### src/rtl/aidan_mcnay_divrem_unit_if.sv
// aidan_mcnay_divrem_unit_if: val/rdy operand and result bundle for the divider
interface aidan_mcnay_divrem_unit_if #(parameter int nbits = 16);
  logic [nbits-1:0] opa, opb, quotient, remainder;
  logic istream_val, istream_rdy, div_by_zero, ostream_val, ostream_rdy;
  modport master(output opa, opb, istream_val, ostream_rdy,
                 input istream_rdy, quotient, remainder, div_by_zero, ostream_val);
  modport slave(input opa, opb, istream_val, ostream_rdy,
                output istream_rdy, quotient, remainder, div_by_zero, ostream_val);
endinterface

### src/rtl/aidan_mcnay_divrem_unit.sv
// aidan_mcnay_divrem_unit: iterative restoring unsigned divider with quotient, remainder and divide-by-zero flag
module aidan_mcnay_divrem_unit #(parameter int nbits = 16) (
  input logic clk,
  input logic reset,
  aidan_mcnay_divrem_unit_if.slave io
);
  localparam int cw = $clog2(nbits + 1);
  localparam logic [1:0] idle = 2'd0, calc = 2'd1, done = 2'd2;
  logic [1:0] state_q, state_d;
  logic [nbits-1:0] d_q, d_d, q_q, q_d, r_q, r_d;
  logic [cw-1:0] cnt_q, cnt_d;
  logic dbz_q, dbz_d;
  logic [nbits:0] t;
  logic ge, acc, zero, early;
  always_comb begin
    t = {r_q, q_q[nbits-1]};
    ge = t >= {1'b0, d_q};
    acc = state_q == idle && io.istream_val && !reset;
    zero = io.opb == '0;
    early = zero || io.opa < io.opb;
    state_d = state_q;
    d_d = d_q;
    q_d = q_q;
    r_d = r_q;
    cnt_d = cnt_q;
    dbz_d = dbz_q;
    if (acc) begin
      state_d = early ? done : calc;
      d_d = io.opb;
      q_d = zero ? '1 : early ? '0 : io.opa;
      r_d = early ? io.opa : '0;
      cnt_d = cw'(nbits);
      dbz_d = zero;
    end else if (state_q == calc) begin
      state_d = cnt_q == cw'(1) ? done : calc;
      q_d = {q_q[nbits-2:0], ge};
      r_d = ge ? nbits'(t - {1'b0, d_q}) : t[nbits-1:0];
      cnt_d = cnt_q - cw'(1);
    end else if (state_q == done && io.ostream_rdy) begin
      state_d = idle;
    end
  end
  always_ff @(posedge clk) begin
    if (reset) begin
      state_q <= idle;
      d_q <= '0;
      q_q <= '0;
      r_q <= '0;
      cnt_q <= '0;
      dbz_q <= 1'b0;
    end else begin
      state_q <= state_d;
      d_q <= d_d;
      q_q <= q_d;
      r_q <= r_d;
      cnt_q <= cnt_d;
      dbz_q <= dbz_d;
    end
  end
  assign io.istream_rdy = state_q == idle && !reset;
  assign io.ostream_val = state_q == done;
  assign io.quotient = q_q;
  assign io.remainder = r_q;
  assign io.div_by_zero = dbz_q;
endmodule

### src/flat_wrapper.sv
// flat-port wrapper written by rule: the top's interface ports become plain ports
module aidan_mcnay_divrem_unit_flat 
#(parameter int nbits = 16)
  (clk, reset, io_opa, io_opb, io_istream_val, io_ostream_rdy, io_istream_rdy, io_quotient, io_remainder, io_div_by_zero, io_ostream_val);
  aidan_mcnay_divrem_unit_if #(.nbits(nbits)) io_i ();
  input logic clk;
  input logic reset;
  input wire logic [$bits(io_i.opa)-1:0] io_opa;
  input wire logic [$bits(io_i.opb)-1:0] io_opb;
  input wire logic [$bits(io_i.istream_val)-1:0] io_istream_val;
  input wire logic [$bits(io_i.ostream_rdy)-1:0] io_ostream_rdy;
  output wire logic [$bits(io_i.istream_rdy)-1:0] io_istream_rdy;
  output wire logic [$bits(io_i.quotient)-1:0] io_quotient;
  output wire logic [$bits(io_i.remainder)-1:0] io_remainder;
  output wire logic [$bits(io_i.div_by_zero)-1:0] io_div_by_zero;
  output wire logic [$bits(io_i.ostream_val)-1:0] io_ostream_val;
  assign io_i.opa = io_opa;
  assign io_i.opb = io_opb;
  assign io_i.istream_val = io_istream_val;
  assign io_i.ostream_rdy = io_ostream_rdy;
  assign io_istream_rdy = io_i.istream_rdy;
  assign io_quotient = io_i.quotient;
  assign io_remainder = io_i.remainder;
  assign io_div_by_zero = io_i.div_by_zero;
  assign io_ostream_val = io_i.ostream_val;
  aidan_mcnay_divrem_unit #(.nbits(nbits)) u_core (.clk(clk), .reset(reset), .io(io_i));
endmodule
### config.mk
export PLATFORM = ihp-sg13g2
export DESIGN_NAME = aidan_mcnay_divrem_unit_flat
export DESIGN_NICKNAME = d
export VERILOG_FILES = /design/src/rtl/aidan_mcnay_divrem_unit_if.sv /design/src/rtl/aidan_mcnay_divrem_unit.sv /design/src/flat_wrapper.sv
export SDC_FILE = /design/constraint.sdc
export NUM_CORES = 1
export LEC_CHECK = 0
export BUFFER_PORTS_ARGS = -buffer_cell sg13g2_buf_4
export CAP_MARGIN = 20
export CELL_PAD_IN_SITES_DETAIL_PLACEMENT = 1
export CELL_PAD_IN_SITES_GLOBAL_PLACEMENT = 1
export CORE_UTILIZATION = 45
export DETAILED_ROUTE_END_ITERATION = 16
export GPL_TIMING_DRIVEN = 1
export PLACE_DENSITY_LB_ADDON = 0.1
export SLEW_MARGIN = 20
export SYNTH_ARGS = -nofsm -noshare
export SYNTH_HDL_FRONTEND = slang
export SYNTH_SLANG_ARGS = --single-unit
### constraint.sdc
create_clock -name clk -period 2.4 [get_ports clk]
set_input_delay 0.48 -clock clk [delete_from_list [all_inputs] [get_ports clk]]
set_output_delay 0.48 -clock clk [all_outputs]
set_load 0.1 [all_outputs]
; ---- Word level (Yosys, flattened, before mapping)
; Cells that the tools add are included.
[classes]
add_sub_neg = 2
magnitude_cmp = 2
eq_ne = 3
muxes = 15
reduce_logical = 11
[ops]
columns = operator, count
row1 = 16-bit 2-to-1 mux, 8
row2 = 17-bit by 16-bit >= comparator with 1-bit output, 1
row3 = 16-bit logical NOT, 1
row4 = 16-bit < comparator, 1
row5 = 16-bit subtractor, 1
row6 = 2-bit 2-to-1 mux, 5
row7 = 5-bit 2-to-1 mux, 2
row8 = "5-bit by 1-bit equality test with 1-bit output, second input constant", 1
row9 = "5-bit by 1-bit subtractor with 5-bit output, second input constant", 1
row10 = 1-bit logical AND, 4
row11 = 3-bit nonzero test, 1
row12 = "2-bit by 1-bit equality test with 1-bit output, second input constant", 1
row13 = "2-bit equality test, second input constant", 1
row14 = 2-bit logical NOT, 1
row15 = 2-bit nonzero test, 1
row16 = 2-bit OR reduction, 1
row17 = 1-bit logical NOT, 1
row18 = 1-bit logical OR, 1
[totals]
register_bits = 56
input_bits = 36
output_inout_bits = 35
wordCells = 40

; ---- Depth between registers and ports, before layout
; Gate-level depths: netlist (run 1).
[depth]
word_depth = 5
depth_mapped = 13
depth_no_buf = 10

; ---- Worst setup path after synthesis (run 1)
; OpenSTA, ideal clock, no wires.
[synth_path]
kind = flip-flop to flip-flop
startpoint = reg u_core.r_q[0], in the netlist u_core.io.remainder[0]
endpoint = reg u_core.r_q[12], in the netlist u_core.io.remainder[12]
setup_time_ns = 0.128
arrival_ns = 1.935
required_ns = 2.272
path_slack_ns = 0.337
stages_incl_launch_ff = 14
path_buffers = 3
period_less_slack_ns = 2.063
path_cell_list = dfrbpq_1 > buf_4 > nor2b_2 > a221oi_1 > nand4_1 > and4_1 > o21ai_1 > o21ai_1 > buf_4 > and2_2 > buf_8 > nor3_2 > xnor2_1 > a21oi_1
[synth_via]
elab_chain_len = 4
word_cells_on_any_way = 5
classes_between = 1 x add/sub / 1 x order compare / 3 x mux
[synth_rtl]
columns = element, line_no
row1 = start: declaration, aidan_mcnay_divrem_unit.sv:10  ; logic [nbits-1:0] d_q, d_d, q_q, q_d, r_q, r_d;
row2 = start signal: assignment, aidan_mcnay_divrem_unit.sv:55  ; r_q <= r_d;
row3 = 16-bit subtractor or 17-bit by 16-bit >= comparator with 1-bit output (tied branches), "aidan_mcnay_divrem_unit.sv:37, aidan_mcnay_divrem_unit.sv:17"
row4 = 16-bit 2-to-1 mux (*), aidan_mcnay_divrem_unit.sv:37  ; r_d = ge ? nbits'(t - {1'b0, d_q}) : t[nbits-1:0];
row5 = 16-bit 2-to-1 mux (*), aidan_mcnay_divrem_unit.sv:34  ; end else if (state_q == calc) begin
row6 = 16-bit 2-to-1 mux (*), aidan_mcnay_divrem_unit.sv:27  ; if (acc) begin
; Mark *: on every way between the ends. The rest lies on a longest branch, timed or not. The select of a mux whose other input is x is not followed.
; A chain may end at the register's enable or synchronous reset.

; ---- Worst setup path after layout (run 1)
[layout_path]
startpoint = in io_opa[14]
endpoint = reg u_core.r_q[3], in the netlist u_core.io.remainder[3]
[layout_via]
elab_chain_len = 4
[layout_rtl]
columns = element, line_no
row1 = start: declaration, flat_wrapper.sv:8  ; input wire logic [$bits(io_i.opa)-1:0] io_opa;
row2 = 16-bit < comparator, aidan_mcnay_divrem_unit.sv:20  ; early = zero || io.opa < io.opb;
row3 = 1-bit logical OR, aidan_mcnay_divrem_unit.sv:20
row4 = 16-bit 2-to-1 mux, aidan_mcnay_divrem_unit.sv:31  ; r_d = early ? io.opa : '0;
row5 = 16-bit 2-to-1 mux, aidan_mcnay_divrem_unit.sv:27
; No other way between the ends.

==> impl_metrics.json, run 1 <==
{
  "num_antenna_cells": 0,
  "die_y_microns": 162,
  "numClockSinks": 56,
  "synthXorXnorAreaFrac_pct": 5.20,
  "max_cap_viol_count": 0,
  "antenna_found_initial": 0,
  "largest_net_degree_at_the_start_of_global_routing": 9,
  "die_w_microns": 162,
  "placed_cells_incl_taps": 658,
  "numCtsBuffers": 9,
  "yosysMostFrequentCell": "a21oi_1",
  "placeableCoreArea_sq_um": 15800,
  "timing.final.max_slew_violations": 0,
  "power.density_cell_area_nw_per_um2": 314,
  "design_power_mw": 2.76,
  "worst_clock_skew_ps": 11.3,
  "hold_depth": 2,
  "rows": 33,
  "floorplan.initialDensity_pct": 45.9,
  "design.die.area_sq_um": 26300,
  "p_int_mw": 1.84,
  "pwr-share-comb_pct": 34.6,
  "cts-root-buf": "buf_4",
  "final_hold_viol_count": 0,
  "utilization_pct": 55.5,
  "dominant_combinational_cell_family_by_area_after_synthesis": "simple AND/OR/NAND/NOR gates",
  "crit_path_from": "io_opa[14]",
  "worst_ir_drop_vdd_mv": 6.72,
  "yosys.area.top_type_share_pct": 37.8,
  "post-route-period-util_pct": 84.8,
  "cts_setup_buffers": 0,
  "final_critical_path_required_period_ps": 2030,
  "tritoncts": "built",
  "most_common_library_cells_after_synthesis": "a21oi_1, dfrbpq_1, nand2_1",
  "power.switching_fraction_pct": 33.4,
  "clock_power_share_pct": 12.9,
  "wl_per_cell_microns": 28.4,
  "avgViaCountPerCell": 6.21,
  "drtAntennaViolNets": 0,
  "syn-cell-area_sq_um": 7260,
  "most_used_dff_post_synth": "dfrbpq_1",
  "finalSetupViolCount": 0,
  "drt_drc_violations_left": 0,
  "fill_cells": 1149,
  "grt_first_pass_wirelength_mm": 30.2,
  "drive_above_1_share_pct": 13.8,
  "power_leakage_nw": 411,
  "boundaryPins": 71,
  "grt_pass1_vias": 4371,
  "yosys_warnings": 1,
  "min_from": "u_core.io.div_by_zero",
  "tightest_slew_ps": 338,
  "fmaxAchievable_mhz": 492,
  "vias": 4141,
  "h-tree-depth": 3,
  "ctsLongestPathBuffers": 2,
  "max-slew-margin-rel_pct": 86.5,
  "gp_congestion": 0.526,
  "non_filler_instances": 667,
  "insertion_delay_ps": 240,
  "grt_use_total_pct": 10.0,
  "synth_compound_area_share_pct": 20.1,
  "synth_simple_gate_area_share_pct": 30.9,
  "cts_repair_resize_count": 0,
  "syn-instance-count": 530,
  "synth.top_cells.by_area": "dfrbpq_1, a21oi_1, nand2_1, a221oi_1, nor3_1",
  "synthMuxAreaShare_pct": 0,
  "number_of_port_buffers": 70,
  "pwr-share-seq_pct": 52.5,
  "synth_seq_area_share_pct": 37.8,
  "overflow": 0,
  "mean_area_per_synthesized_cell_sq_um": 13.7,
  "cp-end-kind": "register",
  "first_iter_violations": 243,
  "timing.critical_path.required_ps": 2510,
  "regToRegStartpoint": "u_core.d_q[1]",
  "grt_setup_unrepaired": "no",
  "post_cts_hold_buffer_count": 0,
  "path_max_fanout": 8,
  "final.setup.tns_ps": 0,
  "total_switching_power_mw": 0.920,
  "reg2reg_depth": 11,
  "synth_area_leader_cell": "dfrbpq_1",
  "tapcell.inserted": 0,
  "crit_path_start_kind": "input port",
  "status": "complete, no violations",
  "detailedRoute.firstPassIterationCount": 4,
  "fanout_violations": 0,
  "postRouteWirelength_mm": 19.0,
  "layout-area-overhead-vs-synth_pct": 20.9,
  "worstHoldPathType": "reg -> reg",
  "worstSetupPathType": "in -> reg",
  "synth-seq-cells": 56,
  "finish.net_count": 705,
  "clkTransAtPathRegs_ps": 50,
  "yosysUniqueCellTypes": 37,
  "arrival_ps": 2150,
  "dp.final_hpwl_mm": 15.7
}
[routing by layer]
metal   wire [microns]  vias up  track usage, %
Metal1               -     2121               -
Metal2           10300     1935            26.3
Metal3            8070       85            15.0
Metal4             602        0               0
Metal5               0        -               0
[final timing paths]
path | end | slack (ps)
worst max-delay path | u_core.io.remainder[3] | 370
worst min register to register | u_core.io.div_by_zero | 320
worst min-delay path | u_core.io.div_by_zero | 320
worst max register to register | u_core.io.remainder[0] | 380
[registers in the layout, summed over array words and instances (netlist names)]
register and count:
u_core.io.remainder 16, u_core.d_q 16, u_core.io.div_by_zero 1, u_core.io.quotient 16, u_core.state_q 2, u_core.cnt_q 5
[cell type report]
class                      count  area, sq um  share of cell area (%)
sequential                    56         2740                    31.2
timing repair buffer         112         1320                    15.0
clock buffer                   9          131                    1.49
tie                           56          406                    4.63
inverter                      18         98.0                    1.12
multi-input combinational    416         4080                    46.5
[placed cells by master, fill, tap and decap left out, types with 6 or more instances in the layout]
| cell | netlist | final |
|---|---|---|
| nand2_1 | 53 | 53 |
| nor4_1 | 14 | 14 |
| buf_4 | 2 | 79 |
| o21ai_1 | 25 | 25 |
| nand3_1 | 8 | 8 |
| buf_1 | 33 | 42 |
| xnor2_1 | 19 | 19 |
| a221oi_1 | 25 | 25 |
| nor3_1 | 36 | 36 |
| nor2_1 | 40 | 40 |
| nand2b_1 | 22 | 22 |
| dfrbpq_1 | 56 | 56 |
| xor2_1 | 7 | 7 |
| a21o_1 | 6 | 6 |
| a21oi_1 | 72 | 72 |
| and2_1 | 21 | 21 |
| tiehi | 1 | 56 |
| inv_1 | 18 | 18 |
| nor2b_1 | 30 | 30 |
| a22oi_1 | 9 | 9 |
[critical path, cell delays in order]
cell and delay (ps):
buf_4 70, nor2b_1 90, nor4_1 240, o21ai_1 90, or4_1 200, o21ai_1 280, nand2_1 320, buf_1 190
a21oi_1 110, nor4_1 70
[power by group through the flow]
stage / clock network, mW / registers (mW) / logic (mW)
after floorplan: 0 / 1.64 / 0.503
after global placement: 0 / 1.47 / 0.921
after detailed placement: 0 / 1.47 / 0.943
after CTS: 0.366 / 1.45 / 0.949
after global routing: 0.396 / 1.46 / 1.03
final: 0.355 / 1.45 / 0.954
[stage by stage]
stage	cell area, sq um	hold slack [ps]	setup WS, ps
after floorplan	7660	285	337
after global placement	8650	297	344
after detailed placement	8650	305	168
after CTS	8780	320	371
after global routing	8780	342	137
final	8780	316	366
[cells by family after synthesis]
group	count (synthesis)
AOI/OAI and AO/OA	140
xor gates and xnor gates	26
buffers and inverters	57
DFF	56
other	1
and+or+nand+nor	250
No activity file was read; power rests on OpenSTA's default activity.
==> run 2: changes to the inputs <==
- ABC_AREA: default -> 1
- CORE_UTILIZATION: 45 -> 39
- clock period: 2.4 -> 1.8 ns (I/O delays scaled with it)
==> impl_metrics.json, run 2 <==
{
  "tightest_slew_ps": 455,
  "clock_power_share_pct": 12.6,
  "crit_path_start_kind": "register",
  "avgViaCountPerCell": 5.54,
  "grt_use_total_pct": 9.11,
  "gp_congestion": 0.499,
  "yosys_warnings": 1,
  "most_common_library_cells_after_synthesis": "o21ai_1, a21oi_1, inv_1",
  "drtAntennaViolNets": 0,
  "numClockSinks": 56,
  "layout_commonest_cell": "buf_1",
  "placeableCoreArea_sq_um": 16900,
  "crit_path_from": "u_core.d_q[1]",
  "ctsLongestPathBuffers": 2,
  "most_used_dff_post_synth": "dfrbpq_1",
  "pwr-share-seq_pct": 45.5,
  "finalSetupViolCount": 17,
  "antenna_found_initial": 0,
  "synth_seq_area_share_pct": 40.3,
  "worstHoldPathType": "in -> reg",
  "mean_area_per_synthesized_cell_sq_um": 12.8,
  "violations": "setup timing",
  "worst_clock_skew_ps": 10.1,
  "critical-path-slowest-cell": "dfrbpq_1",
  "design.die.area_sq_um": 27900,
  "rr_endpoint": "u_core.io.remainder[0]",
  "finish.net_count": 780,
  "dp.final_hpwl_mm": 14.7,
  "arrival_ps": 2100,
  "cp-end-kind": "register",
  "detailedRoute.firstPassIterationCount": 4,
  "vias": 4150,
  "final_critical_path_required_period_ps": 1980,
  "status": "finished with violations",
  "largest_net_degree_at_the_start_of_global_routing": 9,
  "endpoint": "u_core.io.remainder[0]",
  "yosysMostFrequentCell": "o21ai_1",
  "drt_drc_violations_left": 0,
  "grt_pass1_vias": 4440,
  "synth.top_cells.by_area": "dfrbpq_1, o21ai_1, a21oi_1, inv_1, nand2_1",
  "post-route-period-util_pct": 110,
  "floorplan.initialDensity_pct": 40.3,
  "reg2reg_depth": 27,
  "grt_setup_unrepaired": "yes",
  "yosysUniqueCellTypes": 31,
  "insertion_delay_ps": 250,
  "worst_ir_drop_vdd_mv": 7.09,
  "cts-root-buf": "buf_4",
  "power_leakage_nw": 448,
  "worstSetupPathType": "reg -> reg",
  "pre_cts_ws_ps": -195,
  "fmaxAchievable_mhz": 504,
  "number_of_port_buffers": 70,
  "fanout_violations": 0,
  "syn-instance-count": 532,
  "tritoncts": "built",
  "drive_above_1_share_pct": 22.3,
  "timing.critical_path.required_ps": 1920,
  "h-tree-depth": 3,
  "synth-seq-cells": 56,
  "die_w_microns": 167,
  "p_int_mw": 2.76,
  "power.switching_fraction_pct": 34.5,
  "crit_top_cell": "nand2_2",
  "wl_per_cell_microns": 24.7,
  "layout-area-overhead-vs-synth_pct": 36.0,
  "postRouteWirelength_mm": 18.5,
  "first_iter_violations": 171,
  "timing.final.max_slew_violations": 0,
  "path_max_fanout": 3,
  "numCtsBuffers": 9,
  "max_cap_viol_count": 0,
  "fill_cells": 1273,
  "overflow": 0,
  "regToRegStartpoint": "u_core.d_q[1]",
  "rows": 34,
  "min_setup_slack_post_route_ps": -183,
  "power.density_cell_area_nw_per_um2": 454,
  "tapcell.inserted": 0,
  "post_cts_hold_buffer_count": 0,
  "final_hold_viol_count": 0,
  "layout.cells.most_common_list": "buf_1, o21ai_1, buf_4",
  "die_y_microns": 167,
  "pwr-share-comb_pct": 41.8,
  "syn-cell-area_sq_um": 6810,
  "synth_area_leader_cell": "dfrbpq_1",
  "num_antenna_cells": 0,
  "clkTransAtPathRegs_ps": 60,
  "yosys.area.top_type_share_pct": 40.3,
  "max-slew-margin-rel_pct": 81.9,
  "regToRegSetupSlack_ps": -180,
  "utilization_pct": 54.8,
  "grt_first_pass_wirelength_mm": 29.3,
  "boundaryPins": 71,
  "total_switching_power_mw": 1.45,
  "longest_individual_stage_delay_on_the_worst_path_ps": 180
}
-- run 2: cell count changes after synthesis, sizes merged, moves of 10 or more --
cell    before  now
a221oi      25    2
and2        22    4
buf         39   25
inv         18   71
nand2       54   64
nand3        8   22
nor2b       32   15
nor3        37   10
nor4        17    4
o21ai       25   84
xnor2       19    8
-- run 2: timing repair --
| item | in CTS | in global routing |
|---|---|---|
| setup endpoints to repair | 17 | 31 |
| setup buffers | 23 | 9 |
| pin swaps | 6 | 9 |
| resized for setup | 9 | 24 |
-- run 2: logic make-up after synthesis --
family / after synthesis / synth area share (%)
AND/OR/NAND/NOR: 190 / 24.2
AO/OA/AOI/OAI: 178 / 24.3
buffers and inverters: 96 / 8.79
flip-flops: 56 / 40.3
XOR/XNOR: 11 / 2.34
other: 1 / 0.107
-- run 2: worst min-delay path by stage --
stage	from	endpoint	slack, ps	cells past startpoint
after CTS	reset	u_core.io.quotient[10]	270	2
after global routing	reset	u_core.io.quotient[10]	250	2
final	reset	u_core.io.quotient[10]	280	2
after detailed placement	u_core.d_q[14]	u_core.d_q[14]	300	2
after floorplan	u_core.d_q[14]	u_core.d_q[14]	280	2
after global placement	u_core.d_q[8]	u_core.d_q[8]	290	2
-- run 2: critical path, delay by kind of cell (launching register included) --
family / cells / cell delay (ps)
AO/OA/AOI/OAI: 2 / 200
flip-flops: 1 / 180
AND/OR/NAND/NOR: 22 / 1190
buffers and inverters: 3 / 290
-- run 2: cell type report --
class / count / area (sq um) / share of cell area (%)
multi-input cells: 379 / 3590 / 38.8
flip-flops and latches: 56 / 2750 / 29.7
repair buffers: 171 / 1910 / 20.7
inverters: 71 / 417 / 4.50
tie cells: 56 / 406 / 4.39
clock buffers: 16 / 181 / 1.96
-- run 2: through the flow --
stage / hold WS (ps) / area (sq um) / power, mW / cells / TNS, ps
final: 280 / 9270 / 4.21 / 749 / -2530
after global routing: 253 / 9270 / 4.44 / 749 / -5510
after CTS: 271 / 9110 / 4.14 / 743 / -1510
after detailed placement: 302 / 8710 / 3.49 / 704 / -3910
after global placement: 293 / 8710 / 3.44 / 704 / -1560
after floorplan: 277 / 7410 / 3.01 / 587 / -676
-- run 2: per-layer routing --
metal,GRT usage (%),wire length [microns],up-vias
Metal4,0,346,0
Metal3,13.6,7720,69
Metal2,24.1,10400,1896
Metal1,-,-,2185
Metal5,0,0,-
-- run 2: power groups by stage --
| stage | combinational (mW) | clock (mW) | sequential (mW) |
|---|---|---|---|
| floorplan | 0.789 | 0 | 2.22 |
| global route | 1.92 | 0.597 | 1.93 |
| CTS | 1.67 | 0.546 | 1.92 |
| global placement | 1.50 | 0 | 1.94 |
| detailed placement | 1.54 | 0 | 1.94 |
| finish | 1.76 | 0.532 | 1.92 |
==> run 3: changes to the inputs <==
- REMOVE_ABC_BUFFERS: default -> 1
==> impl_metrics.json, run 3 (same netlist as run 2, synthesis figures left out) <==
{
  "status": "finished with violations",
  "violations": "setup timing",
  "die_y_microns": 167,
  "dp.final_hpwl_mm": 14.5,
  "regToRegStartpoint": "u_core.d_q[0]",
  "grt_pass1_vias": 4497,
  "tritoncts": "built",
  "metal4_length_microns": 948,
  "worst_ir_drop_vdd_mv": 8.86,
  "route.metal3.wl_mm": 7.79,
  "timing.final.max_slew_violations": 0,
  "finalSetupViolCount": 18,
  "largest_net_degree_at_the_start_of_global_routing": 9,
  "path_max_fanout": 2,
  "ctsLongestPathBuffers": 2,
  "numClockSinks": 56,
  "rows": 34,
  "fin_hold_ws_ps": 279,
  "regToRegSetupSlack_ps": -220,
  "first_iter_violations": 235,
  "max-slew-margin-rel_pct": 90.5,
  "postRouteWirelength_mm": 19.4,
  "final_critical_path_required_period_ps": 2020,
  "grt_use_total_pct": 9.12,
  "wl_per_cell_microns": 24.5,
  "arrival_ps": 2150,
  "avgViaCountPerCell": 5.51,
  "numCtsBuffers": 9,
  "post-route-period-util_pct": 112,
  "grt_setup_unrepaired": "yes",
  "post_cts_hold_buffer_count": 0,
  "cp-end-kind": "register",
  "worstHoldPathType": "in -> reg",
  "tapcell.inserted": 0,
  "cts-root-buf": "buf_4",
  "worstSetupPathType": "reg -> reg",
  "power_leakage_nw": 418,
  "clkTransAtPathRegs_ps": 60,
  "final-seq-area_sq_um": 2750,
  "min_setup_slack_post_route_ps": -220,
  "tightest_slew_ps": 239,
  "worst_clock_skew_ps": 10.1,
  "detailedRoute.firstPassIterationCount": 4,
  "num_antenna_cells": 0,
  "fanout_violations": 0,
  "number_of_port_buffers": 70,
  "vias": 4372,
  "crit_path_start_kind": "register",
  "h-tree-depth": 3,
  "finish.net_count": 831,
  "timing.critical_path.required_ps": 1930,
  "design.die.area_sq_um": 27900,
  "power.density_cell_area_nw_per_um2": 439,
  "drtAntennaViolNets": 0,
  "final_hold_viol_count": 0,
  "boundaryPins": 71,
  "antenna_found_initial": 0,
  "gp_congestion": 0.483,
  "insertion_delay_ps": 240,
  "overflow": 0,
  "die_w_microns": 167,
  "drt_drc_violations_left": 0,
  "crit_path_from": "u_core.d_q[0]",
  "layout_commonest_cell": "buf_1",
  "reg2reg_depth": 24,
  "fill_cells": 1271,
  "pre_cts_ws_ps": -238,
  "placeableCoreArea_sq_um": 16900,
  "grt_first_pass_wirelength_mm": 29.4,
  "endpoint": "u_core.io.remainder[2]",
  "multiInputGateArea_sq_um": 3590,
  "floorplan.initialDensity_pct": 40.3,
  "max_cap_viol_count": 0,
  "drive_above_1_share_pct": 20.7,
  "metal2Wirelength_mm": 10.7,
  "layout-area-overhead-vs-synth_pct": 42.1,
  "fmaxAchievable_mhz": 495,
  "layout.cells.most_common_list": "buf_1, o21ai_1, buf_4",
  "rr_endpoint": "u_core.io.remainder[2]"
}
run 3: cell types whose count changed in the layout (fill, tap and decap cells not counted), moves of 2 or more:
cell / change
nand2_1: +2
buf_4: -2
nand2_2: -2
dfrbpq_2: -3
dfrbpq_1: +3
a21oi_2: +2
buf_1: +41
buf_8: +5
inv_4: -3
a21oi_1: -2
inv_1: +2
run 3: power by group:
| part | switching [mW] | internal [mW] | total [mW] |
|---|---|---|---|
| combinational | 1.10 | 0.772 | 1.87 |
| sequential | 0.0727 | 1.84 | 1.92 |
| clock | 0.278 | 0.185 | 0.464 |
run 3: area by class of cell:
| class | instances | area share, % |
|---|---|---|
| Clock buffer | 9 | 1.35 |
| Inverter | 71 | 4.28 |
| Multi-Input combinational cell | 379 | 37.1 |
| Sequential cell | 56 | 28.4 |
| Tie cell | 56 | 4.20 |
| Timing Repair Buffer | 222 | 24.7 |
run 3: critical path, cell delays in order, from the launching register on:
cell and delay, ps:
dfrbpq_2 210, inv_4 30, nor2_2 30, o21ai_1 160, buf_1 120, buf_1 70
buf_1 70, buf_1 60, buf_1 60, buf_1 60, buf_1 60, buf_1 70
buf_1 80, buf_1 70, buf_1 70, buf_1 80, buf_1 70, buf_1 70
buf_1 70, buf_1 70, a21oi_1 60, o21ai_1 50, nor2_1 60, nor3_2 100
nor2_2 50
run 3: what timing repair did:
item,4_1_cts,5_1_grt
gates resized for setup,10,43
endpoints found under the hold margin,0,0
pin swaps,3,20
cloned,0,0
endpoints found under the setup margin,17,32
setup buffers,43,32
run 3: worst min-delay path by stage:
stage,cells past startpoint,start,to,slack (ps)
2_1_floorplan,2,u_core.cnt_q[4],u_core.cnt_q[4],270
3_3_place_gp,2,u_core.d_q[7],u_core.d_q[7],290
3_5_place_dp,2,u_core.d_q[7],u_core.d_q[7],300
4_1_cts,2,reset,u_core.io.quotient[10],270
5_1_grt,2,reset,u_core.io.quotient[10],260
6_report,2,reset,u_core.io.quotient[10],280
run 3: stage by stage:
step	instances	util [%]	power (mW)	area [sq um]	TNS (ps)
6_report	793	57.2	4.25	9680	-3080
2_1_floorplan	562	-	2.90	7010	-118410
3_5_place_dp	716	51.6	3.44	8710	-5310
4_1_cts	768	54.5	4.06	9210	-3.12
5_1_grt	793	57.2	4.49	9680	-6990
3_3_place_gp	716	51.6	3.41	8710	-3010
run 3: metal layers:
layer / global-route usage (%) / part of all wire (%) / up-vias
Metal4: 0 / 4.9 / 2
Metal1: - / - / 2286
Metal2: 24.2 / 55 / 1952
Metal5: 0 / 0.21 / -
Metal3: 13.5 / 40 / 132
